**src/rtl/pll_pkg.sv**
```systemverilog
// Shared PLL definitions: divider width, minimum legal ratio and the
// high-phase length helper used by the feedback divider.
package pll_pkg;

  localparam int PLL_DIV_W    = 8;
  localparam int PLL_DIV_NMIN = 2;

  typedef logic [PLL_DIV_W-1:0] pll_div_t;

  // Number of cycles fbclk stays high in an N-cycle period; odd N rounds up.
  function automatic int unsigned pll_div_high(input int unsigned n);
    return (n + 1) >> 1;
  endfunction

endpackage

```
**src/rtl/pll_fb_divider_if.sv**
```systemverilog
// Ratio load/ack handshake plus divided-clock status between the loop
// controller (master) and the feedback divider (slave).
interface pll_fb_divider_if #(
  parameter int W = 8
);
  logic [W-1:0] div_n;
  logic         div_load;
  logic         div_ack;
  logic         div_err;
  logic         fbclk;
  logic         tc;
  logic [W-1:0] cnt;

  modport master (
    output div_n, div_load,
    input  div_ack, div_err, fbclk, tc, cnt
  );

  modport slave (
    input  div_n, div_load,
    output div_ack, div_err, fbclk, tc, cnt
  );
endinterface

```
**src/rtl/pll_div_ratio_ctrl.sv**
```systemverilog
// Holds the pending ratio, rejects ratios below the minimum, and hands the
// pending value to the counter at its wrap point.
module pll_div_ratio_ctrl
  import pll_pkg::*;
#(
  parameter int W = PLL_DIV_W
) (
  input  logic         clk,
  input  logic         rst,
  input  logic [W-1:0] div_n,
  input  logic         div_load,
  input  logic         wrap,
  output logic [W-1:0] pend_n,
  output logic         pend_v,
  output logic         apply,
  output logic         div_ack,
  output logic         div_err
);

  logic load_ok;
  logic load_bad;

  always_comb begin
    load_ok  = div_load && (div_n >= W'(PLL_DIV_NMIN));
    load_bad = div_load && (div_n <  W'(PLL_DIV_NMIN));
    apply    = wrap && pend_v;
  end

  // A load coinciding with wrap must survive the clear of the value just applied.
  always_ff @(posedge clk) begin
    if (rst) begin
      pend_v  <= 1'b0;
      div_ack <= 1'b0;
      div_err <= 1'b0;
    end else begin
      div_ack <= apply;
      div_err <= load_bad;
      if (load_ok) begin
        pend_v <= 1'b1;
      end else if (apply) begin
        pend_v <= 1'b0;
      end
    end
  end

  always_ff @(posedge clk) begin
    if (load_ok) begin
      pend_n <= div_n;
    end
  end

endmodule

```
**src/rtl/pll_fb_divider.sv**
```systemverilog
// Programmable integer feedback divider: counts finalclk cycles modulo the
// active ratio and drives a registered, glitch-free fbclk to the PFD.
module pll_fb_divider
  import pll_pkg::*;
#(
  parameter int W       = PLL_DIV_W,
  parameter int N_RESET = 4
) (
  input  logic              finalclk,
  input  logic              rst,
  pll_fb_divider_if.slave   bus
);

  logic [W-1:0] cnt_r;
  logic [W-1:0] n_act;
  logic [W-1:0] cnt_next;
  logic [W-1:0] n_eff;
  logic [W-1:0] h_eff;
  logic [W-1:0] pend_n;
  logic         pend_v;
  logic         apply;
  logic         wrap;
  logic         fbclk_r;
  logic         tc_r;
  logic         div_ack;
  logic         div_err;

  pll_div_ratio_ctrl #(.W(W)) u_ratio_ctrl (
    .clk      (finalclk),
    .rst      (rst),
    .div_n    (bus.div_n),
    .div_load (bus.div_load),
    .wrap     (wrap),
    .pend_n   (pend_n),
    .pend_v   (pend_v),
    .apply    (apply),
    .div_ack  (div_ack),
    .div_err  (div_err)
  );

  // fbclk is computed from the ratio in force next cycle so a switch lands cleanly.
  always_comb begin
    wrap     = (cnt_r == n_act - W'(1));
    cnt_next = wrap ? '0 : cnt_r + W'(1);
    n_eff    = apply ? pend_n : n_act;
    h_eff    = W'(pll_div_high(32'(n_eff)));
  end

  always_ff @(posedge finalclk) begin
    if (rst) begin
      cnt_r   <= '0;
      n_act   <= W'(N_RESET);
      fbclk_r <= 1'b0;
      tc_r    <= 1'b0;
    end else begin
      cnt_r   <= cnt_next;
      fbclk_r <= (cnt_next < h_eff);
      tc_r    <= wrap;
      if (apply) begin
        n_act <= pend_n;
      end
    end
  end

  assign bus.cnt     = cnt_r;
  assign bus.fbclk   = fbclk_r;
  assign bus.tc      = tc_r;
  assign bus.div_ack = div_ack;
  assign bus.div_err = div_err;

endmodule

```
**src/flat_wrapper.sv**
```systemverilog
// flat-port wrapper written by rule: the top's interface ports become plain ports
module pll_fb_divider_flat import pll_pkg::*;
#(
  parameter int W       = PLL_DIV_W,
  parameter int N_RESET = 4
)
  (finalclk, rst, bus_div_n, bus_div_load, bus_div_ack, bus_div_err, bus_fbclk, bus_tc, bus_cnt);
  pll_fb_divider_if #(.W(W)) bus_i ();
  input  logic finalclk;
  input  logic rst;
  input wire logic [$bits(bus_i.div_n)-1:0] bus_div_n;
  input wire logic [$bits(bus_i.div_load)-1:0] bus_div_load;
  output wire logic [$bits(bus_i.div_ack)-1:0] bus_div_ack;
  output wire logic [$bits(bus_i.div_err)-1:0] bus_div_err;
  output wire logic [$bits(bus_i.fbclk)-1:0] bus_fbclk;
  output wire logic [$bits(bus_i.tc)-1:0] bus_tc;
  output wire logic [$bits(bus_i.cnt)-1:0] bus_cnt;
  assign bus_i.div_n = bus_div_n;
  assign bus_i.div_load = bus_div_load;
  assign bus_div_ack = bus_i.div_ack;
  assign bus_div_err = bus_i.div_err;
  assign bus_fbclk = bus_i.fbclk;
  assign bus_tc = bus_i.tc;
  assign bus_cnt = bus_i.cnt;
  pll_fb_divider #(.W(W), .N_RESET(N_RESET)) u_core (.finalclk(finalclk), .rst(rst), .bus(bus_i));
endmodule
```
**config.mk**
```make
export PLATFORM = asap7
export DESIGN_NAME = pll_fb_divider_flat
export DESIGN_NICKNAME = d
export VERILOG_FILES = /design/src/rtl/pll_pkg.sv /design/src/rtl/pll_fb_divider_if.sv /design/src/rtl/pll_div_ratio_ctrl.sv /design/src/rtl/pll_fb_divider.sv /design/src/flat_wrapper.sv
export SDC_FILE = /design/constraint.sdc
export NUM_CORES = 1
export LEC_CHECK = 0
export BUFFER_PORTS_ARGS = -buffer_cell BUFx2_ASAP7_75t_R
export CAP_MARGIN = 30
export CORE_MARGIN = 2
export CORE_UTILIZATION = 50
export CORNER = WC
export DETAILED_ROUTE_END_ITERATION = 16
export PLACE_DENSITY = 0.71
export SYNTH_ARGS = -nofsm -noshare
export SYNTH_HDL_FRONTEND = slang
export SYNTH_HIERARCHICAL = 1
export SYNTH_MINIMUM_KEEP_SIZE = 0
export SYNTH_SLANG_ARGS = --single-unit
```
**constraint.sdc**
```tcl
# times in ps, capacitances in fF
create_clock -name finalclk -period 830 [get_ports finalclk]
set_clock_uncertainty 15 [all_clocks]
set_input_delay 124.5 -clock finalclk [delete_from_list [all_inputs] [get_ports finalclk]]
set_output_delay 124.5 -clock finalclk [all_outputs]
set_load 1 [all_outputs]
```
**Yosys cells after proc, flatten, opt, wreduce, memory -nomap -nowiden**

Cells that the tools add are included.

- Eq/ne operators: 1
- Add/sub/neg operators: 3
- Magnitude comparators: 3
- Reduce and logical (&&, ||, !) cells: 4
- Muxes and demuxes: 4

Operator list:

| cell | number |
|---|---|
| 2-to-1 mux 8 bit | 2 |
| adder 8 x 1 -> 9 bit, second input constant | 1 |
| adder 8 x 1 -> 8 bit, second input constant | 1 |
| == test 8 bit | 1 |
| >= comparator 8 x 2 -> 1 bit, second input constant | 1 |
| less-than comparator 8 x 2 -> 1 bit, second input constant | 1 |
| less-than comparator 8 bit | 1 |
| subtractor 8 x 1 -> 8 bit, second input constant | 1 |
| logical AND 1 bit | 3 |
| 2-to-1 mux 1 bit | 2 |
| nonzero test 2 bit | 1 |

- Register bits after elaboration: 29
- Input bits: 11
- Output and inout bits: 12

**Longest topological paths before layout**

Gate-level depths: netlist of the first run.

- Depth after elaboration: 6
- Mapped depth: 17

**Cells and area by module**

Netlist of the first run, hierarchy kept.

Modules (own cells, without submodules):

| module | area an instance (µm²) | instances | sequential area each (µm²) | cells an instance |
|---|---|---|---|---|
| pll_fb_divider | 23.415 | 1 | 5.249 | 191 |
| pll_div_ratio_ctrl | 6.444 | 1 | 3.208 | 50 |

**Worst setup path before layout of the first run**

OpenSTA, ideal clock, no wires.

- Path kind: register -> register
- Start point: register u_core.n_act[1]
- End point: register u_core.fbclk_r, in the netlist u_core/bus.fbclk
- Path slack: 37.7 ps
- Clock period less this slack: 792.3 ps
- Cell stages (with the launch flop): 18
- Data required time: 786.2 ps
- Arrival time: 748.5 ps
- Cells stage by stage: DFFHQNx1 BUFx6f AND3x1 AND5x1 OR4x1 AND4x1 BUFx6f AND2x2 BUFx6f BUFx8 NAND2x1 OA21x2 OR4x2 OR2x2 XNOR2x2 OA21x2 OA21x2 OA31x2

- Longest elaborated chain between the ends: 6
- Elaborated cells between the ends (all ways): 7
- Classes of those cells: add/sub (2); order compare (1); eq/ne (1); mux (2); reduce/logical (1)

RTL lines:

| what | RTL line | text |
|---|---|---|
| from (decl) | pll_fb_divider.sv:15 | `logic [W-1:0] n_act;` |
| from (signal assigned) | pll_fb_divider.sv:52 | `n_act <= W'(N_RESET);` |
| from (signal assigned) | pll_fb_divider.sv:60 | `n_act <= pend_n;` |
| subtractor 8 x 1 -> 8 bit | pll_fb_divider.sv:43 | `wrap = (cnt_r == n_act - W'(1));` |
| == test 8 bit | pll_fb_divider.sv:43 |  |
| net u_core.wrap | pll_fb_divider.sv:22 | `logic wrap;` |
| logical AND 1 bit | pll_div_ratio_ctrl.sv:26 | `apply = wrap && pend_v;` |
| net u_core.apply | pll_fb_divider.sv:21 | `logic apply;` |
| 2-to-1 mux 8 bit | pll_fb_divider.sv:45 | `n_eff = apply ? pend_n : n_act;` |
| adder 8 x 1 -> 9 bit | pll_pkg.sv:12 | `return (n + 1) >> 1;` |
| less-than comparator 8 bit | pll_fb_divider.sv:57 | `fbclk_r <= (cnt_next < h_eff);` |
| to (signal assigned) | pll_fb_divider.sv:57 |  |
| to (decl) | pll_fb_divider.sv:23 | `logic fbclk_r;` |

The timed path passes the listed nets, and every way through them passes these cells.
A chain may end at the register's enable or synchronous reset.

**Final worst setup path of the first run**

- Start point: register u_core.n_act[2]
- End point: register u_core.fbclk_r, in the netlist u_core/bus.fbclk

- Longest elaborated chain between the ends: 6
- Elaborated cells between the ends (all ways): 7
- Classes of those cells: add/sub (2); order compare (1); eq/ne (1); mux (2); reduce/logical (1)

RTL lines:

| what | RTL line |
|---|---|
| subtractor 8 x 1 -> 8 bit | pll_fb_divider.sv:43 |
| == test 8 bit | pll_fb_divider.sv:43 |
| logical AND 1 bit | pll_div_ratio_ctrl.sv:26 |
| net u_core.apply | pll_fb_divider.sv:21 |
| 2-to-1 mux 8 bit | pll_fb_divider.sv:45 |
| adder 8 x 1 -> 9 bit | pll_pkg.sv:12 |
| less-than comparator 8 bit | pll_fb_divider.sv:57 |

The timed path passes the listed nets, and every way through them passes these cells.

==> flow_summary.yaml, run 1 <==
status:
  outcome: "complete, no violations"
clock_network:
  cts.clk_slew.worst_paths_ps: 52
  cts_max_level: 2
  postCtsHoldBufs: 0
  clockBufferDepth: 2
  cts_root_buf: "BUFx2"
  cts_made_buffers: 5
  cts_tree: "done"
  cts_sinks: 29
  insertion_delay_ps: 77
synthesis:
  yosysMostFrequentCell: "INVx1"
  syn_area_sq_um: 29.9
  ys_seq_area_share_pct: 28.3
  synthDistinctLibCells: 37
  avgSynthCellArea_sq_um: 0.124
  yosys-top-cells-area: "DFFHQNx1 28%, XNOR2x2 8.1%, NAND2x1 5.9%"
  synth_cells: 241
  synthArstFlopShare_pct: 0
  ys_warn_count: 34
  synth_top_area_share_pct: 28.3
  synth_area_leader_cell: "DFFHQNx1"
  synth_common_cells: "32 x INVx1, 29 x DFFHQNx1, 20 x NAND2x1"
  syn-num-nets: 252
  synth-seq-cells: 29
  synth_flop_cell: "DFFHQNx1"
place:
  dp.cells: 309
  hpwl_um: 405
  place_area_sq_um: 31.9
  place_ws_ps: 12.5
  numPortBuffers: 22
  gp_congestion: 0.553
finish:
  instances_no_fill: 317
  antennaDiodeCount: 0
  design_area_sq_um: 32.9
  area_growth_pct: 10.3
  drive_gt1_share_pct: 39.5
  final_nets: 271
critical_path:
  r2r_start: "u_core/n_act[2]"
  crit_buf_inv: 0
  critical_path_arrival_ps: 841
  critPathLaunchType: "flop"
  cp-end-kind: "flop"
  path_max_fanout: 17
  slowest_delay_ps: 122
  crit_chain: "AND3x1, AND5x1, OR4x1, AND4x1, AND2x4, NAND2x1, AO22x2, OR4x2, OR2x2, XNOR2x2, OA21x2, OA21x2, OA31x2"
  crit_family: "simple AND/OR/NAND/NOR gates"
  critPathKind: "reg -> reg"
  critPathSlowestCell: "DFFHQNx1"
  startpoint: "u_core/n_act[2]"
  cp.required_ps: 872
  crit_top_cell: "OA21x2"
sta:
  setup_viol: 0
  fmax_mhz: 1250
  min_period_ps: 800
  finalSetupTns_ps: 0
  relSlewSlack_pct: 68.2
  setup_ws_ps: 30.3
  rsz0062_at_grt: "no"
  hold_violations: 0
  worstMarginPinSlew_ps: 102
  drv_slew: 0
  fin_crit_sh_pct: 96.4
route:
  drtAntennaViolNets: 0
  wl_um: 496
  vias: 1976
  viasPerCell: 6.23
  drcViolationCount: 0
  first_pass_iters: 2
  wl_per_cell_um: 1.56
  drt_iter0_drc: 74
global_route:
  grt_max_degree: 18
  grt_util_all_layers_pct: 4.56
  grt_pass1_vias: 1747
  overflow: 0
  grt_first_pass_wirelength_um: 811
die:
  die_width_um: 11.7
  dieArea_sq_um: 138
  fp-row-count: 28
  core_area_sq_um: 58.0
  io-pin-count: 23
  start_util_pct: 51.5
  fp.dieH_um: 11.7
power:
  clock_power_share_pct: 34.8
  p_int_uw: 60.4
  switching_power_uw: 22.6
  power_leakage_uw: 0.443
  p_seq_share_pct: 44.3
  power.density_nw_per_um2: 2530
  swShare_pct: 27.1
  combPwrFrac_pct: 20.9
  vdd_drop_max_mv: 0.584
run:
  maxCapViolCount: 0
worst_hold_path:
  worstHoldStart: "bus_div_n[4]"
  hold_class: "in -> reg"
-- per-stage QoR --
stage | hold WS [ps] | util, % | power [uW]
6_report | 56.1 | 56.8 | 83.4
2_1_floorplan | 59.1 | - | 53.7
5_1_grt | 53.2 | 56.8 | 86.1
3_5_place_dp | 62.2 | 55.0 | 55.9
3_3_place_gp | 61.3 | 55.0 | 55.8
4_1_cts | 55.9 | 56.7 | 83.8
-- path summary, 6_finish.rpt --
path                                        end  slack (ps)  cells past startpoint
hold reg to reg   u_core/u_ratio_ctrl/pend_n[2]          61                      1
hold / removal    u_core/u_ratio_ctrl/pend_n[4]          56                      3
setup reg to reg               u_core/bus.fbclk          30                     13
setup / recovery               u_core/bus.fbclk          30                     13
-- worst reg2reg max path: stages (launching register included) --
cell and delay [ps]:
DFFHQNx1 122, AND3x1 72, AND5x1 68, OR4x1 31
AND4x1 55, AND2x4 56, NAND2x1 33, AO22x2 50
OR4x2 84, OR2x2 50, XNOR2x2 45, OA21x2 30
OA21x2 30, OA31x2 39
-- power groups by stage --
stage	logic (uW)	clock network [uW]	registers, uW
6_report	17.4	29.0	37.0
5_1_grt	18.4	30.5	37.2
4_1_cts	17.5	29.3	37.0
3_5_place_dp	17.5	0	38.4
3_3_place_gp	17.4	0	38.4
2_1_floorplan	16.3	0	37.5
-- routing by layer --
layer  vias to the layer above  routed length (um)  part of all wire [%]  global-route usage [%]
M1                         835                   -                     -                       -
M2                        1038                 199                    40                    9.82
M3                          90                 242                    49                    8.91
M4                          13                  45                   9.1                    2.28
M5                           0                   8                   1.6                    1.14
M6                           0                   0                     0                       0
M7                           -                   0                     0                       0
-- placed cells by master (no fill, tap or decap), types with 2 or more instances in the layout --
master / netlist / layout
AO221x1: 2 / 2
AND3x1: 7 / 7
AO21x1: 5 / 5
AND2x2: 17 / 16
OR4x1: 5 / 5
OR3x1: 10 / 10
XNOR2x2: 15 / 15
NAND2x1: 20 / 20
NOR3x1: 5 / 5
OR2x2: 3 / 3
OA211x2: 6 / 6
NOR2x1: 15 / 15
AND5x1: 4 / 4
BUFx2: 8 / 31
DFFHQNx1: 29 / 29
INVx1: 32 / 32
OAI21x1: 9 / 9
NAND3x1: 3 / 3
AOI21x1: 3 / 3
OA21x2: 13 / 13
XOR2x2: 6 / 6
AND4x1: 5 / 5
AND2x4: 1 / 2
-- cell type report --
cell class / count / area, sq um
Sequential cell: 29 / 8.46
Clock buffer: 7 / 0.919
Tap cell: 56 / 1.63
Inverter: 32 / 1.40
Fill cell: 326 / 25.0
Timing Repair Buffer: 27 / 1.98
Multi-Input combinational cell: 165 / 18.5
Clock inverter: 1 / 0.0729
-- kinds of logic after synthesis --
family | after synthesis | share of synthesized area (%)
AOI/OAI and AO/OA | 45 | 17.7
xor gates and xnor gates | 22 | 11.9
buffers and inverters | 47 | 10.1
DFF | 29 | 28.3
and+or+nand+nor | 98 | 32.0
-- what timing repair did --
action	4_1_cts	5_1_grt
setup endpoints to repair	0	1
setup buffers	0	0
resized for setup	0	1
endpoints found under the hold margin	0	0
-- sequential cells by signal, indices dropped and copies added (netlist names) --
register	cells
u_core/u_ratio_ctrl/pend_n	8
u_core/bus.cnt	8
u_core/u_ratio_ctrl/div_err	1
u_core/u_ratio_ctrl/pend_v	1
u_core/u_ratio_ctrl/div_ack	1
u_core/bus.fbclk	1
u_core/n_act	8
u_core/bus.tc	1
(Power assumes the default switching activity.)
==> run 2, diff against run 1 <==
- CORE_MARGIN: 2 -> not set
- CORE_UTILIZATION: 50 -> 39
- PLACE_DENSITY: 0.71 -> not set
==> flow_summary.yaml, run 2 (synthesis results as in run 1) <==
route:
  vias: 1990
  drcViolationCount: 0
  first_pass_iters: 3
  drtAntennaViolNets: 0
  viasPerCell: 6.09
  wl_um: 491
  drt_iter0_drc: 28
  wl_per_cell_um: 1.50
power:
  p_seq_share_pct: 44.4
  power.density_nw_per_um2: 2510
  p_int_uw: 60.5
  vdd_drop_max_mv: 0.644
  power_leakage_uw: 0.444
  switching_power_uw: 22.5
  combPwrFrac_pct: 20.9
  clock_power_share_pct: 34.6
  swShare_pct: 27.0
critical_path:
  crit_chain: "AND3x1, AND5x1, OR4x1, AND4x1, AND2x2, NAND2x1, AO22x2, OR4x2, OR2x2, XNOR2x2, OA21x2, OA21x2, OA31x2"
  r2r_slack_ps: 22
  crit_family: "simple AND/OR/NAND/NOR gates"
  critPathKind: "reg -> reg"
  cp.required_ps: 873
  crit_top_cell: "OA21x2"
  critical_path_arrival_ps: 851
  critPathSlowestCell: "DFFHQNx1"
  crit_buf_inv: 0
  critPathLaunchType: "flop"
  cp-end-kind: "flop"
  slowest_delay_ps: 120
  path_max_fanout: 12
die:
  io-pin-count: 23
  dieArea_sq_um: 116
  start_util_pct: 39.8
  fp.dieH_um: 10.8
  die_width_um: 10.8
  fp-row-count: 32
  core_area_sq_um: 75.1
sta:
  fin_crit_sh_pct: 97.3
  finalSetupTns_ps: 0
  rsz0062_at_grt: "no"
  worstMarginPinSlew_ps: 103
  min_period_ps: 808
  drv_slew: 0
  setup_viol: 0
  hold_violations: 0
  fmax_mhz: 1240
  relSlewSlack_pct: 67.9
clock_network:
  clockBufferDepth: 2
  cts_made_buffers: 5
  cts.clk_slew.worst_paths_ps: 49
  cts_sinks: 29
  insertion_delay_ps: 77
  cts_max_level: 2
  cts_root_buf: "BUFx2"
  postCtsResizedCells: 0
  postCtsHoldBufs: 0
  post-cts-setup-buffers: 0
  cts_tree: "done"
global_route:
  overflow: 0
  grt_first_pass_wirelength_um: 809
  grt_max_degree: 13
  grt_util_all_layers_pct: 5.53
  grt_pass1_vias: 1906
status:
  outcome: "complete, no violations"
run:
  maxCapViolCount: 0
finish:
  final_nets: 273
  area_growth_pct: 11.3
  layout_commonest_cell: "BUFx2"
  antennaDiodeCount: 0
  utilization_pct: 44.3
  final_cell_mix: "33 x BUFx2, 32 x INVx1, 29 x DFFHQNx1"
  drive_gt1_share_pct: 39.9
place:
  gp_congestion: 0.540
  hpwl_um: 390
  numPortBuffers: 22
worst_hold_path:
  hold_class: "in -> reg"
## run 2: final timing paths
kind,start,to,cells after the start
max,u_core/n_act[2],u_core/bus.fbclk,13
min,bus_div_n[4],u_core/u_ratio_ctrl/pend_n[4],3
max reg2reg,u_core/n_act[2],u_core/bus.fbclk,13
min reg2reg,u_core/u_ratio_ctrl/pend_n[5],u_core/u_ratio_ctrl/pend_n[5],1
## run 2: per-layer routing
| metal | wire, um | vias to the layer above | GRT usage (%) |
|---|---|---|---|
| M1 | - | 841 | - |
| M2 | 218 | 1060 | 12.4 |
| M3 | 227 | 75 | 10.5 |
| M4 | 33 | 14 | 2.33 |
| M5 | 12 | 0 | 1.94 |
| M6 | 0 | 0 | 0 |
| M7 | 0 | - | 0 |
## run 2: power by group through the flow
| stage | clock network, uW | registers [uW] | logic, uW |
|---|---|---|---|
| floorplan | 0 | 37.5 | 16.3 |
| global placement | 0 | 38.4 | 17.6 |
| detailed placement | 0 | 38.4 | 17.6 |
| CTS | 29.5 | 37.1 | 17.6 |
| global route | 30.6 | 37.2 | 18.4 |
| finish | 28.9 | 37.0 | 17.5 |
## run 2: cell type report
type                    instances  area (sq um)
fillers                       420          41.9
flip-flops and latches         29          8.46
multi-input cells             165          18.4
well taps                      64          1.87
inverters                      32          1.40
clock inverters                 1        0.0729
clock buffers                   7         0.919
repair buffers                 29          2.13
## run 2: tightest hold or removal path, stage by stage
cell,delay [ps]
BUFx2,25
NAND2x1,15
OAI21x1,11
## run 2: metrics by stage
step / power, uW / instances / setup WS [ps] / hold WS [ps] / instance area (sq um)
2_1_floorplan: 53.7 / 241 / 37.7 / 59.1 / 29.9
3_3_place_gp: 56.0 / 319 / 39.1 / 61.3 / 32.3
3_5_place_dp: 56.0 / 319 / 32.8 / 62.1 / 32.3
4_1_cts: 84.1 / 327 / 24.1 / 53.8 / 33.2
5_1_grt: 86.2 / 327 / 1.98 / 51.3 / 33.2
6_report: 83.4 / 327 / 22.0 / 56.1 / 33.2
==> run 3, diff against run 2 <==
- REMOVE_ABC_BUFFERS: not set -> 1
==> flow_summary.yaml, run 3 (synthesis results as in run 1) <==
finish:
  final_nets: 276
  layout_commonest_cell: "BUFx2"
  final_cell_mix: "38 x BUFx2, 32 x INVx1, 29 x DFFHQNx1"
  regArea_sq_um: 8.46
  drive_gt1_share_pct: 40.6
  area_growth_pct: 11.7
  fill_cells: 401
  design_area_sq_um: 33.4
  antennaDiodeCount: 0
  multi_input_area_sq_um: 18.5
place:
  gp_congestion: 0.553
  numPortBuffers: 22
  hpwl_um: 413
  place_area_sq_um: 32.5
sta:
  hold_violations: 0
  worstMarginPinSlew_ps: 103
  hold_ws_ps: 59.4
  rsz0062_at_grt: "no"
  fin_crit_sh_pct: 95.3
  setup_viol: 0
  min_period_ps: 791
  drv_slew: 0
  finalSetupTns_ps: 0
  fmax_mhz: 1260
  relSlewSlack_pct: 67.8
die:
  core_area_sq_um: 75.1
  fp.dieH_um: 10.8
  io-pin-count: 23
  dieArea_sq_um: 116
  die_width_um: 10.8
  start_util_pct: 39.8
  fp-row-count: 32
global_route:
  grt_pass1_vias: 1851
  m3_usage_pct: 10.9
  overflow: 0
  grt_first_pass_wirelength_um: 832
  grt_util_all_layers_pct: 5.79
  grt_max_degree: 18
  grt.m2_usage_pct: 13.3
  grt-busiest-layer: "M2"
  grt_use_m4_pct: 2.37
route:
  vias: 1953
  drtAntennaViolNets: 0
  drt_iter0_drc: 50
  wl_um: 510
  drcViolationCount: 0
  viasPerCell: 5.92
  wl_per_cell_um: 1.55
  first_pass_iters: 3
power:
  power_leakage_uw: 0.446
  combPwrFrac_pct: 22.4
  power.density_nw_per_um2: 2390
  swShare_pct: 27.0
  p_int_uw: 57.9
  switching_power_uw: 21.5
  vdd_drop_max_mv: 0.598
  p_seq_share_pct: 46.2
  clock_power_share_pct: 31.4
critical_path:
  critical_path_arrival_ps: 831
  critPathLaunchType: "flop"
  cp-end-kind: "flop"
  path_max_fanout: 17
  cp.required_ps: 870
  critPathKind: "reg -> reg"
clock_network:
  cts_tree: "done"
  cts_sinks: 29
  cts.clk_slew.worst_paths_ps: 46
  cts_max_level: 2
  post-cts-setup-buffers: 0
  clockBufferDepth: 2
  cts_root_buf: "BUFx2"
  cts_made_buffers: 5
  insertion_delay_ps: 75
status:
  outcome: "complete, no violations"
run:
  maxCapViolCount: 0
worst_hold_path:
  hold_class: "in -> reg"
[run 3: cell types whose count changed in the layout (fill, tap and decap cells not counted), sizes merged]
cell  before  now
INV       33   32
BUF       36   40
[run 3: stage by stage]
| step | instances | worst slack (ps) | utilization (%) | total power [uW] |
|---|---|---|---|---|
| 3_5_place_dp | 322 | 20.1 | 43.2 | 56.2 |
| 3_3_place_gp | 322 | 27.8 | 43.2 | 56.2 |
| 5_1_grt | 330 | 13.0 | 44.4 | 82.8 |
| 6_report | 330 | 38.9 | 44.4 | 79.9 |
| 2_1_floorplan | 226 | -17.7 | - | 51.8 |
| 4_1_cts | 330 | 11.8 | 44.3 | 80.5 |
[run 3: worst paths after layout]
path / from / endpoint / slack [ps] / cells past startpoint
setup / recovery: u_core/n_act[2] / u_core/bus.fbclk / 39 / 13
hold reg to reg: u_core/u_ratio_ctrl/pend_n[5] / u_core/u_ratio_ctrl/pend_n[5] / 61 / 1
setup reg to reg: u_core/n_act[2] / u_core/bus.fbclk / 39 / 13
hold / removal: bus_div_n[4] / u_core/u_ratio_ctrl/pend_n[4] / 59 / 3
[run 3: repair_timing]
item,4_1_cts,5_1_grt
gates resized for setup,0,1
endpoints found under the setup margin,0,1
hold buffers,0,0
[run 3: worst max-delay path, stage by stage (launching register included)]
cell and delay [ps]:
DFFHQNx1 112, AND3x1 72, AND5x1 68, OR4x1 34, AND4x1 56, AND2x4 54
NAND2x1 32, AO22x2 50, OR4x2 84, OR2x2 49, XNOR2x2 44, OA21x2 30
OA21x2 30, OA31x2 39
[run 3: cell type report]
class | instances | area share, %
multi-input combinational | 165 | 55.3
timing repair buffer | 32 | 6.99
tap | 64 | 5.59
clock buffer | 8 | 2.53
sequential | 29 | 25.3
inverter | 32 | 4.20
[run 3: power groups by stage]
stage          clock, uW  combinational, uW  sequential (uW)
6_report            25.0               17.9             36.9
5_1_grt             26.8               18.9             37.1
4_1_cts             25.6               18.0             36.9
3_5_place_dp           0               18.0             38.3
3_3_place_gp           0               17.9             38.2
2_1_floorplan          0               13.5             38.4
[run 3: layer usage]
layer	part of all wire (%)	vias to the layer above	routed length, um
M3	47	53	240
M4	5.9	11	30
M5	2.2	0	11
M6	0	0	0
M1	-	846	-
M7	0	-	0
M2	44	1043	226
